<file path="src/rtl/uart_buf_pkg.sv">
// uart_buf_pkg
//   Shared constants and types for the UART buffering layer.
//   - IRQ_* : bit positions inside the 4-bit interrupt source/enable vector
//             {overrun, timeout, tx_thresh, rx_thresh}.
//   - RX_*  : field layout of one RX FIFO entry {frame, parity, data}. The
//             flag offsets are relative to DATA_W because the character width
//             is a parameter of the block.
//   - irq_vec_t : the interrupt source/enable vector type.
package uart_buf_pkg;

    localparam int IRQ_RX_THR = 0;
    localparam int IRQ_TX_THR = 1;
    localparam int IRQ_TO     = 2;
    localparam int IRQ_OVR    = 3;
    localparam int IRQ_NUM    = 4;

    // RX entry: data in [DATA_W-1:0], parity at DATA_W+RX_PAR_REL,
    // frame at DATA_W+RX_FRM_REL.
    localparam int RX_DATA_LSB  = 0;
    localparam int RX_PAR_REL   = 0;
    localparam int RX_FRM_REL   = 1;
    localparam int RX_FLAG_BITS = 2;

    typedef logic [IRQ_NUM-1:0] irq_vec_t;

endpackage

</file>
<file path="src/rtl/uart_buf_ctrl_if.sv">
// uart_buf_ctrl_if
//   Bundles every non-clock/reset signal of uart_buf_ctrl: the RX/TX engine
//   handshakes, the host register-side push/pop and data, configuration
//   (thresholds, timeout, interrupt enables) and status/interrupt outputs.
//   Modports:
//     slave  - the buffer controller (drives o_* signals)
//     master - the surrounding engines/host (drives i_* signals)
//   With UART_RX_PEAK_EN defined the RX high-water mark o_rx_peak is added.
interface uart_buf_ctrl_if
    import uart_buf_pkg::*;
#(
    parameter int DATA_W = 8,
    parameter int DEPTH  = 16,
    parameter int TO_W   = 16
);
    localparam int LW = $clog2(DEPTH) + 1;

    logic              i_baud;
    logic              i_rx_wr;
    logic [DATA_W-1:0] i_rx_data;
    logic              i_rx_e_frame;
    logic              i_rx_e_parity;
    logic              o_rx_full;
    logic              i_tx_done;
    logic [DATA_W-1:0] o_tx_data;
    logic              o_tx_empty;
    logic              i_store;
    logic [DATA_W-1:0] i_trans_data;
    logic              i_load;
    logic [DATA_W-1:0] o_receive_data;
    logic              o_e_frame_flag;
    logic              o_e_parity_flag;
    logic              o_rx_data_avail;
    logic              o_tx_fifo_full;
    logic [LW-1:0]     o_rx_level;
    logic [LW-1:0]     o_tx_level;
    logic [LW-1:0]     i_rx_thresh;
    logic [LW-1:0]     i_tx_thresh;
    logic [TO_W-1:0]   i_timeout_value;
    logic              i_flush_rx;
    logic              i_flush_tx;
    logic              i_clr_overrun;
    irq_vec_t          i_irq_en;
    logic              o_e_overrun_flag;
    logic              o_irq_rx_thresh;
    logic              o_irq_tx_thresh;
    logic              o_irq_timeout;
    logic              o_irq;
`ifdef UART_RX_PEAK_EN
    logic [LW-1:0]     o_rx_peak;
`endif

    modport slave (
        input  i_baud, i_rx_wr, i_rx_data, i_rx_e_frame, i_rx_e_parity,
        input  i_tx_done, i_store, i_trans_data, i_load,
        input  i_rx_thresh, i_tx_thresh, i_timeout_value,
        input  i_flush_rx, i_flush_tx, i_clr_overrun, i_irq_en,
        output o_rx_full, o_tx_data, o_tx_empty, o_receive_data,
        output o_e_frame_flag, o_e_parity_flag, o_rx_data_avail, o_tx_fifo_full,
        output o_rx_level, o_tx_level, o_e_overrun_flag,
        output o_irq_rx_thresh, o_irq_tx_thresh, o_irq_timeout, o_irq
`ifdef UART_RX_PEAK_EN
        , output o_rx_peak
`endif
    );

    modport master (
        output i_baud, i_rx_wr, i_rx_data, i_rx_e_frame, i_rx_e_parity,
        output i_tx_done, i_store, i_trans_data, i_load,
        output i_rx_thresh, i_tx_thresh, i_timeout_value,
        output i_flush_rx, i_flush_tx, i_clr_overrun, i_irq_en,
        input  o_rx_full, o_tx_data, o_tx_empty, o_receive_data,
        input  o_e_frame_flag, o_e_parity_flag, o_rx_data_avail, o_tx_fifo_full,
        input  o_rx_level, o_tx_level, o_e_overrun_flag,
        input  o_irq_rx_thresh, o_irq_tx_thresh, o_irq_timeout, o_irq
`ifdef UART_RX_PEAK_EN
        , input o_rx_peak
`endif
    );

endinterface

</file>
<file path="src/rtl/uart_lvl_fifo.sv">
// uart_lvl_fifo
//   Show-ahead synchronous FIFO with fill-level output and flush.
//   Ports:
//     clk, rst : clock, synchronous active-high reset (pointers/level only)
//     flush    : discard contents; beats a push/pop in the same cycle
//     push, wdata : write request; dropped when full unless popping too
//     pop      : read request; ignored when empty
//     rdata    : head entry, combinational, 0 while empty
//     level    : entries held, 0..DEPTH
//     full, empty : level == DEPTH / level == 0
//   DEPTH must be a power of two so the pointers wrap by natural overflow.
module uart_lvl_fifo #(
    parameter int WIDTH = 8,
    parameter int DEPTH = 16
) (
    input  logic                   clk,
    input  logic                   rst,
    input  logic                   flush,
    input  logic                   push,
    input  logic [WIDTH-1:0]       wdata,
    input  logic                   pop,
    output logic [WIDTH-1:0]       rdata,
    output logic [$clog2(DEPTH):0] level,
    output logic                   full,
    output logic                   empty
);
    localparam int AW = $clog2(DEPTH);
    localparam int LW = AW + 1;

    logic [WIDTH-1:0] mem [DEPTH];
    logic [AW-1:0]    wr_ptr;
    logic [AW-1:0]    rd_ptr;
    logic             do_push;
    logic             do_pop;

    assign full  = (level == LW'(DEPTH));
    assign empty = (level == '0);

    // A push into a full FIFO still fits when the head leaves in the same
    // cycle; a pop from an empty FIFO never sees the same-cycle push.
    assign do_push = push && (!full || pop);
    assign do_pop  = pop && !empty;

    assign rdata = empty ? '0 : mem[rd_ptr];

    always_ff @(posedge clk) begin
        if (rst || flush) begin
            wr_ptr <= '0;
            rd_ptr <= '0;
            level  <= '0;
        end else begin
            if (do_push) wr_ptr <= wr_ptr + AW'(1);
            if (do_pop)  rd_ptr <= rd_ptr + AW'(1);
            case ({do_push, do_pop})
                2'b10:   level <= level + LW'(1);
                2'b01:   level <= level - LW'(1);
                default: level <= level;
            endcase
        end
    end

    // Storage carries no reset; a flushed push must not land.
    always_ff @(posedge clk) begin
        if (do_push && !flush) mem[wr_ptr] <= wdata;
    end

endmodule

</file>
<file path="src/rtl/uart_buf_ctrl.sv">
// uart_buf_ctrl
//   Buffering and status layer between uart_rx/uart_tx and the host
//   register interface: RX and TX level FIFOs, RX/TX threshold flags, RX
//   idle-character timeout, sticky RX overrun, and a registered combined
//   interrupt.
//   Ports:
//     i_clk : system clock
//     i_rst : synchronous active-high reset
//     bus   : uart_buf_ctrl_if.slave (engine handshakes, host push/pop,
//             configuration, status and interrupt outputs)
//   Build option: define UART_RX_PEAK_EN to add bus.o_rx_peak, the RX
//   high-water mark, cleared by reset or i_clr_overrun.
module uart_buf_ctrl
    import uart_buf_pkg::*;
#(
    parameter int DATA_W = 8,
    parameter int DEPTH  = 16,
    parameter int TO_W   = 16
) (
    input logic           i_clk,
    input logic           i_rst,
    uart_buf_ctrl_if.slave bus
);
    localparam int LW   = $clog2(DEPTH) + 1;
    localparam int RX_W = DATA_W + RX_FLAG_BITS;

    logic [RX_W-1:0]   rx_wdata;
    logic [RX_W-1:0]   rx_head;
    logic [LW-1:0]     rx_level;
    logic              rx_full;
    logic              rx_empty;
    logic [DATA_W-1:0] tx_head;
    logic [LW-1:0]     tx_level;
    logic              tx_full;
    logic              tx_empty;

    logic              ovr_p0;
    logic              rx_thr_p0;
    logic              tx_thr_p0;
    logic [TO_W-1:0]   to_cnt_p0;
    logic              to_flag_p0;
    logic              irq_p1;
    logic              rx_evt;
    logic              to_hit;
    irq_vec_t          irq_src;

    always_comb begin
        rx_wdata = '0;
        rx_wdata[RX_DATA_LSB +: DATA_W]   = bus.i_rx_data;
        rx_wdata[DATA_W + RX_PAR_REL]     = bus.i_rx_e_parity;
        rx_wdata[DATA_W + RX_FRM_REL]     = bus.i_rx_e_frame;
    end

    uart_lvl_fifo #(.WIDTH(RX_W), .DEPTH(DEPTH)) u_rx_fifo (
        .clk   (i_clk),
        .rst   (i_rst),
        .flush (bus.i_flush_rx),
        .push  (bus.i_rx_wr),
        .wdata (rx_wdata),
        .pop   (bus.i_load),
        .rdata (rx_head),
        .level (rx_level),
        .full  (rx_full),
        .empty (rx_empty)
    );

    uart_lvl_fifo #(.WIDTH(DATA_W), .DEPTH(DEPTH)) u_tx_fifo (
        .clk   (i_clk),
        .rst   (i_rst),
        .flush (bus.i_flush_tx),
        .push  (bus.i_store),
        .wdata (bus.i_trans_data),
        .pop   (bus.i_tx_done),
        .rdata (tx_head),
        .level (tx_level),
        .full  (tx_full),
        .empty (tx_empty)
    );

    assign bus.o_rx_full       = rx_full;
    assign bus.o_rx_level      = rx_level;
    assign bus.o_rx_data_avail = !rx_empty;
    assign bus.o_receive_data  = rx_head[RX_DATA_LSB +: DATA_W];
    assign bus.o_e_parity_flag = rx_head[DATA_W + RX_PAR_REL];
    assign bus.o_e_frame_flag  = rx_head[DATA_W + RX_FRM_REL];
    assign bus.o_tx_data       = tx_head;
    assign bus.o_tx_empty      = tx_empty;
    assign bus.o_tx_fifo_full  = tx_full;
    assign bus.o_tx_level      = tx_level;

    // ---- stage p0: status flags registered from current levels ----
    always_ff @(posedge i_clk) begin
        if (i_rst) begin
            ovr_p0    <= 1'b0;
            rx_thr_p0 <= 1'b0;
            tx_thr_p0 <= 1'b0;
        end else begin
            // A character that arrives while full is lost unless the host
            // frees a slot in the same cycle; setting beats clearing.
            if (bus.i_rx_wr && rx_full && !bus.i_load)
                ovr_p0 <= 1'b1;
            else if (bus.i_clr_overrun)
                ovr_p0 <= 1'b0;
            rx_thr_p0 <= (bus.i_rx_thresh != '0) && (rx_level >= bus.i_rx_thresh);
            tx_thr_p0 <= (tx_level <= bus.i_tx_thresh);
        end
    end

    // Any RX activity restarts the idle interval; only buffered, untouched
    // characters can time out.
    assign rx_evt = bus.i_rx_wr || bus.i_load || bus.i_flush_rx;
    assign to_hit = (bus.i_timeout_value != '0) && (to_cnt_p0 == bus.i_timeout_value)
                    && !rx_empty;

    always_ff @(posedge i_clk) begin
        if (i_rst) begin
            to_cnt_p0  <= '0;
            to_flag_p0 <= 1'b0;
        end else begin
            if (rx_evt || rx_empty)
                to_cnt_p0 <= '0;
            else if (bus.i_baud && (to_cnt_p0 != '1))
                to_cnt_p0 <= to_cnt_p0 + TO_W'(1);
            if (rx_evt)
                to_flag_p0 <= 1'b0;
            else if (to_hit)
                to_flag_p0 <= 1'b1;
        end
    end

    assign bus.o_e_overrun_flag = ovr_p0;
    assign bus.o_irq_rx_thresh  = rx_thr_p0;
    assign bus.o_irq_tx_thresh  = tx_thr_p0;
    assign bus.o_irq_timeout    = to_flag_p0;

    always_comb begin
        irq_src             = '0;
        irq_src[IRQ_RX_THR] = rx_thr_p0;
        irq_src[IRQ_TX_THR] = tx_thr_p0;
        irq_src[IRQ_TO]     = to_flag_p0;
        irq_src[IRQ_OVR]    = ovr_p0;
    end

    // ---- stage p1: combined interrupt ----
    always_ff @(posedge i_clk) begin
        if (i_rst) irq_p1 <= 1'b0;
        else       irq_p1 <= |(irq_src & bus.i_irq_en);
    end

    assign bus.o_irq = irq_p1;

`ifdef UART_RX_PEAK_EN
    logic [LW-1:0] rx_peak_p0;

    always_ff @(posedge i_clk) begin
        if (i_rst || bus.i_clr_overrun)
            rx_peak_p0 <= '0;
        else if (rx_level > rx_peak_p0)
            rx_peak_p0 <= rx_level;
    end

    assign bus.o_rx_peak = rx_peak_p0;
`endif

endmodule

</file>
<file path="src/flat_wrapper.sv">
// flat-port wrapper written by rule: the top's interface ports become plain ports
module uart_buf_ctrl_flat import uart_buf_pkg::*;
#(
    parameter int DATA_W = 8,
    parameter int DEPTH  = 16,
    parameter int TO_W   = 16
)
  (i_clk, i_rst, bus_i_baud, bus_i_rx_wr, bus_i_rx_data, bus_i_rx_e_frame, bus_i_rx_e_parity, bus_i_tx_done, bus_i_store, bus_i_trans_data, bus_i_load, bus_i_rx_thresh, bus_i_tx_thresh, bus_i_timeout_value, bus_i_flush_rx, bus_i_flush_tx, bus_i_clr_overrun, bus_i_irq_en, bus_o_rx_full, bus_o_tx_data, bus_o_tx_empty, bus_o_receive_data, bus_o_e_frame_flag, bus_o_e_parity_flag, bus_o_rx_data_avail, bus_o_tx_fifo_full, bus_o_rx_level, bus_o_tx_level, bus_o_e_overrun_flag, bus_o_irq_rx_thresh, bus_o_irq_tx_thresh, bus_o_irq_timeout, bus_o_irq);
  uart_buf_ctrl_if #(.DATA_W(DATA_W), .DEPTH(DEPTH), .TO_W(TO_W)) bus_i ();
  input logic i_clk;
  input logic i_rst;
  input wire logic [$bits(bus_i.i_baud)-1:0] bus_i_baud;
  input wire logic [$bits(bus_i.i_rx_wr)-1:0] bus_i_rx_wr;
  input wire logic [$bits(bus_i.i_rx_data)-1:0] bus_i_rx_data;
  input wire logic [$bits(bus_i.i_rx_e_frame)-1:0] bus_i_rx_e_frame;
  input wire logic [$bits(bus_i.i_rx_e_parity)-1:0] bus_i_rx_e_parity;
  input wire logic [$bits(bus_i.i_tx_done)-1:0] bus_i_tx_done;
  input wire logic [$bits(bus_i.i_store)-1:0] bus_i_store;
  input wire logic [$bits(bus_i.i_trans_data)-1:0] bus_i_trans_data;
  input wire logic [$bits(bus_i.i_load)-1:0] bus_i_load;
  input wire logic [$bits(bus_i.i_rx_thresh)-1:0] bus_i_rx_thresh;
  input wire logic [$bits(bus_i.i_tx_thresh)-1:0] bus_i_tx_thresh;
  input wire logic [$bits(bus_i.i_timeout_value)-1:0] bus_i_timeout_value;
  input wire logic [$bits(bus_i.i_flush_rx)-1:0] bus_i_flush_rx;
  input wire logic [$bits(bus_i.i_flush_tx)-1:0] bus_i_flush_tx;
  input wire logic [$bits(bus_i.i_clr_overrun)-1:0] bus_i_clr_overrun;
  input wire logic [$bits(bus_i.i_irq_en)-1:0] bus_i_irq_en;
  output wire logic [$bits(bus_i.o_rx_full)-1:0] bus_o_rx_full;
  output wire logic [$bits(bus_i.o_tx_data)-1:0] bus_o_tx_data;
  output wire logic [$bits(bus_i.o_tx_empty)-1:0] bus_o_tx_empty;
  output wire logic [$bits(bus_i.o_receive_data)-1:0] bus_o_receive_data;
  output wire logic [$bits(bus_i.o_e_frame_flag)-1:0] bus_o_e_frame_flag;
  output wire logic [$bits(bus_i.o_e_parity_flag)-1:0] bus_o_e_parity_flag;
  output wire logic [$bits(bus_i.o_rx_data_avail)-1:0] bus_o_rx_data_avail;
  output wire logic [$bits(bus_i.o_tx_fifo_full)-1:0] bus_o_tx_fifo_full;
  output wire logic [$bits(bus_i.o_rx_level)-1:0] bus_o_rx_level;
  output wire logic [$bits(bus_i.o_tx_level)-1:0] bus_o_tx_level;
  output wire logic [$bits(bus_i.o_e_overrun_flag)-1:0] bus_o_e_overrun_flag;
  output wire logic [$bits(bus_i.o_irq_rx_thresh)-1:0] bus_o_irq_rx_thresh;
  output wire logic [$bits(bus_i.o_irq_tx_thresh)-1:0] bus_o_irq_tx_thresh;
  output wire logic [$bits(bus_i.o_irq_timeout)-1:0] bus_o_irq_timeout;
  output wire logic [$bits(bus_i.o_irq)-1:0] bus_o_irq;
  assign bus_i.i_baud = bus_i_baud;
  assign bus_i.i_rx_wr = bus_i_rx_wr;
  assign bus_i.i_rx_data = bus_i_rx_data;
  assign bus_i.i_rx_e_frame = bus_i_rx_e_frame;
  assign bus_i.i_rx_e_parity = bus_i_rx_e_parity;
  assign bus_i.i_tx_done = bus_i_tx_done;
  assign bus_i.i_store = bus_i_store;
  assign bus_i.i_trans_data = bus_i_trans_data;
  assign bus_i.i_load = bus_i_load;
  assign bus_i.i_rx_thresh = bus_i_rx_thresh;
  assign bus_i.i_tx_thresh = bus_i_tx_thresh;
  assign bus_i.i_timeout_value = bus_i_timeout_value;
  assign bus_i.i_flush_rx = bus_i_flush_rx;
  assign bus_i.i_flush_tx = bus_i_flush_tx;
  assign bus_i.i_clr_overrun = bus_i_clr_overrun;
  assign bus_i.i_irq_en = bus_i_irq_en;
  assign bus_o_rx_full = bus_i.o_rx_full;
  assign bus_o_tx_data = bus_i.o_tx_data;
  assign bus_o_tx_empty = bus_i.o_tx_empty;
  assign bus_o_receive_data = bus_i.o_receive_data;
  assign bus_o_e_frame_flag = bus_i.o_e_frame_flag;
  assign bus_o_e_parity_flag = bus_i.o_e_parity_flag;
  assign bus_o_rx_data_avail = bus_i.o_rx_data_avail;
  assign bus_o_tx_fifo_full = bus_i.o_tx_fifo_full;
  assign bus_o_rx_level = bus_i.o_rx_level;
  assign bus_o_tx_level = bus_i.o_tx_level;
  assign bus_o_e_overrun_flag = bus_i.o_e_overrun_flag;
  assign bus_o_irq_rx_thresh = bus_i.o_irq_rx_thresh;
  assign bus_o_irq_tx_thresh = bus_i.o_irq_tx_thresh;
  assign bus_o_irq_timeout = bus_i.o_irq_timeout;
  assign bus_o_irq = bus_i.o_irq;
  uart_buf_ctrl #(.DATA_W(DATA_W), .DEPTH(DEPTH), .TO_W(TO_W)) u_core (.i_clk(i_clk), .i_rst(i_rst), .bus(bus_i));
endmodule
</file>
<file path="config.mk">
export PLATFORM = asap7
export DESIGN_NAME = uart_buf_ctrl_flat
export DESIGN_NICKNAME = d
export VERILOG_FILES = /design/src/rtl/uart_buf_pkg.sv /design/src/rtl/uart_buf_ctrl_if.sv /design/src/rtl/uart_lvl_fifo.sv /design/src/rtl/uart_buf_ctrl.sv /design/src/flat_wrapper.sv
export SDC_FILE = /design/constraint.sdc
export NUM_CORES = 1
export LEC_CHECK = 0
export BUFFER_PORTS_ARGS = -buffer_cell BUFx2_ASAP7_75t_R
export CAP_MARGIN = 10
export CORE_ASPECT_RATIO = 0.8
export CORE_UTILIZATION = 30
export CORNER = BC
export CTS_CLUSTER_SIZE = 28
export DETAILED_ROUTE_END_ITERATION = 8
export GPL_TIMING_DRIVEN = 1
export PLACE_DENSITY = 0.48
export SYNTH_ARGS = -nofsm -noshare
export SYNTH_HDL_FRONTEND = slang
export SYNTH_SLANG_ARGS = --single-unit
</file>
<file path="constraint.sdc">
# times in ps, capacitances in fF
create_clock -name i_clk -period 350 [get_ports i_clk]
set_input_delay 35 -clock i_clk [delete_from_list [all_inputs] [get_ports i_clk]]
set_output_delay 35 -clock i_clk [all_outputs]
set_load 0.5 [all_outputs]
</file>
==> flow_metrics.tcl <==
set metrics [dict create \
    worstSetupStartpointType "flip-flop" \
    io_pins 95 \
    m2_usage_pct 17.1 \
    period_needed_ps 338 \
    skew_ps 15.8 \
    clkLatencyLatePin_ps 78 \
    finalSetupViolCount 0 \
    start_util_pct 30.4 \
    max-vdd-ir-drop_mv 5.43 \
    clk_pin_slew_ps 16 \
    ys_types 42 \
    drt_iter0_drc 322 \
    globalplace.congestion 0.528 \
    relSlewSlack_pct 56.5 \
    drt-total-wl_mm 5.04 \
    grt_pass1_wl_mm 7.80 \
    tightest_slew_ps 139 \
    nets 2045 \
    die_x_um 33.7 \
    hold_path_class "in -> reg" \
    p_leak_nw 172 \
    finalHoldViolCount 0 \
    die_h_um 27.4 \
    dieArea_um2 924 \
    ant_nets 0 \
    area_growth_pct 6.98 \
    cp.required_ps 315 \
    outcome "complete, no violations" \
    path_cells "BUFx24 -> OA211x2 -> OR3x1 -> AO32x1 -> BUFx2" \
    core_area_um2 796 \
    wire_per_inst_um 2.26 \
    use_m3_pct 11.9 \
    finalSetupTns_ps 0 \
    cts_tree "done" \
    period_share_pct 96.6 \
    ys_ff_latch 343 \
    drv_slew 0 \
    cp_data_arrival_time_ps 303 \
    syn_area_um2 242 \
    criticalPathCategory "reg -> out" \
    cts_max_level 1 \
    grt_pass1_vias 14700 \
    busiest_layer "M2" \
    grt_max_degree 79 \
    avgSynthCellArea_um2 0.125 \
    grt_overflow 0 \
    yosysSeqAreaShare_pct 41.4 \
    io_buffers 94 \
    syn_inst 1938 \
    path_max_fanout 78 \
    max_freq_ghz 2.96 \
    vias_per_cell 7.17 \
    synth_ff_type "DFFHQNx1" \
    layout_common_cells "DFFHQNx1 (341), AO21x1 (243), NOR2x1 (229)" \
    post-route-drc-count 0 \
    clockBufferDepth 3 \
    end_kind "primary output" \
    synthArstFlopShare_pct 0 \
    whs_ps 4.71 \
    cap_violations 0 \
    cts_num_sinks 343 \
    vias 16000 \
    power_mw 3.30 \
    hpwl_mm 3.40 \
    cp_slowest_cell "DFFHQNx3" \
    nFillCells 3696 \
    yosys_warnings 1 \
    diodes 0 \
    grtUsagem4_pct 1.23 \
    rsz0062_at_grt "false" \
    first_pass_iters 4 \
    grtUsageTotal_pct 6.39 \
    cellPowerDensity_mw_per_mm2 12700 \
    cts_inserted_buffers 20 \
    num_rows 93 \
    cpPeakStageDelay_ps 54 \
    cts-root-buf "BUFx8" \
    synth_fp_nets 2000 \
    final_layout_size_suffix_gt1_share_pct 25.5 \
    layout_commonest_cell "DFFHQNx1" \
]
[synth_stat cells, drive strengths merged, types with 24 or more instances]
library cell	instances	share of area, %
AND2	28	1.0
OAI21	38	1.8
BUF	159	5.2
NAND2	229	8.3
AND3	48	1.8
AO21	243	8.8
XNOR2	25	1.7
INV	198	3.6
OA211	135	6.5
OR3	69	2.5
DFFHQN	343	41
OA21	78	3.3
NOR2	229	8.3
OR4	24	1.0
[layout make-up]
cell class | instances | area [um^2] | share of cell area (%)
Multi-Input combinational cell | 1238 | 121 | 46.6
Sequential cell | 343 | 100 | 38.7
Timing Repair Buffer | 182 | 14.4 | 5.56
Inverter | 198 | 8.69 | 3.36
Clock buffer | 32 | 7.46 | 2.89
Tap cell | 233 | 6.79 | 2.63
Clock inverter | 4 | 0.627 | 0.242
[routing by layer]
metal / routed length [um] / up-vias
M1: - / 6534
M2: 2450 / 8848
M3: 2220 / 531
M4: 271 / 65
M5: 94 / 0
M6: 0 / 0
M7: 0 / -
[final timing paths]
kind                                      to                  startpoint  depth (start not counted)  slack (ps)
setup / recovery       bus_o_receive_data[0]                   flip-flop                          5          12
hold / removal    u_core.u_tx_fifo.mem[0][1]         bus_i_trans_data[1]                          3           5
setup reg to reg   u_core.u_rx_fifo.level[3]   u_core.u_rx_fifo.level[3]                         10          42
hold reg to reg   u_core.u_tx_fifo.mem[1][6]  u_core.u_tx_fifo.mem[1][6]                          1          36
[cells by family after synthesis]
family | Yosys count | synth area share (%)
AO/OA/AOI/OAI | 530 | 22.3
XOR/XNOR | 30 | 1.99
adder cells (fa/ha/maj) | 5 | 0.392
buffers and inverters | 357 | 8.74
flip-flops | 343 | 41.4
AND/OR/NAND/NOR | 673 | 25.2
[stage by stage]
| step | setup WS, ps | utilization, % | instance area, um^2 | std cells |
|---|---|---|---|---|
| after floorplan | 55.7 | - | 242 | 1938 |
| after CTS | 5.14 | 32.4 | 258 | 2223 |
| after global routing | 3.08 | 32.5 | 259 | 2230 |
| after detailed placement | 39.4 | 31.0 | 247 | 2141 |
| final | 11.8 | 32.5 | 259 | 2230 |
| after global placement | 45.6 | 31.0 | 247 | 2141 |
[where the power goes]
| part | switching (mW) | internal, mW | leakage (nW) | total (mW) |
|---|---|---|---|---|
| registers | 0.0637 | 1.59 | 47.0 | 1.66 |
| clock network | 0.544 | 0.596 | 7.59 | 1.14 |
| logic | 0.220 | 0.279 | 118 | 0.499 |
[registers in the layout (all words and copies together), names as in the netlist, named ones only]
name                         cells
u_core.bus.o_irq                 1
u_core.bus.o_e_overrun_flag      1
u_core.u_tx_fifo.mem           128
u_core.bus.o_irq_tx_thresh       1
u_core.u_rx_fifo.rd_ptr          4
u_core.u_rx_fifo.wr_ptr          4
u_core.u_tx_fifo.wr_ptr          4
u_core.u_tx_fifo.rd_ptr          4
u_core.u_tx_fifo.level           5
u_core.to_cnt_p0                16
u_core.bus.o_irq_timeout         1
u_core.u_rx_fifo.level           5
u_core.bus.o_irq_rx_thresh       1
u_core.u_rx_fifo.mem           160
[critical path: cells and delay by family (launching register included)]
| kind | cells | cell delay (ps) |
|---|---|---|
| compound gates | 2 | 75 |
| flops | 1 | 54 |
| buf+inv | 2 | 42 |
| simple gates | 1 | 21 |
[timing repair]
action,4_1_cts,5_1_grt
setup buffers,0,2
hold endpoints to repair,227,5
hold buffers,46,5
resized for setup,0,1
endpoints found under the setup margin,0,13
Power figures use the tool's default switching activity.
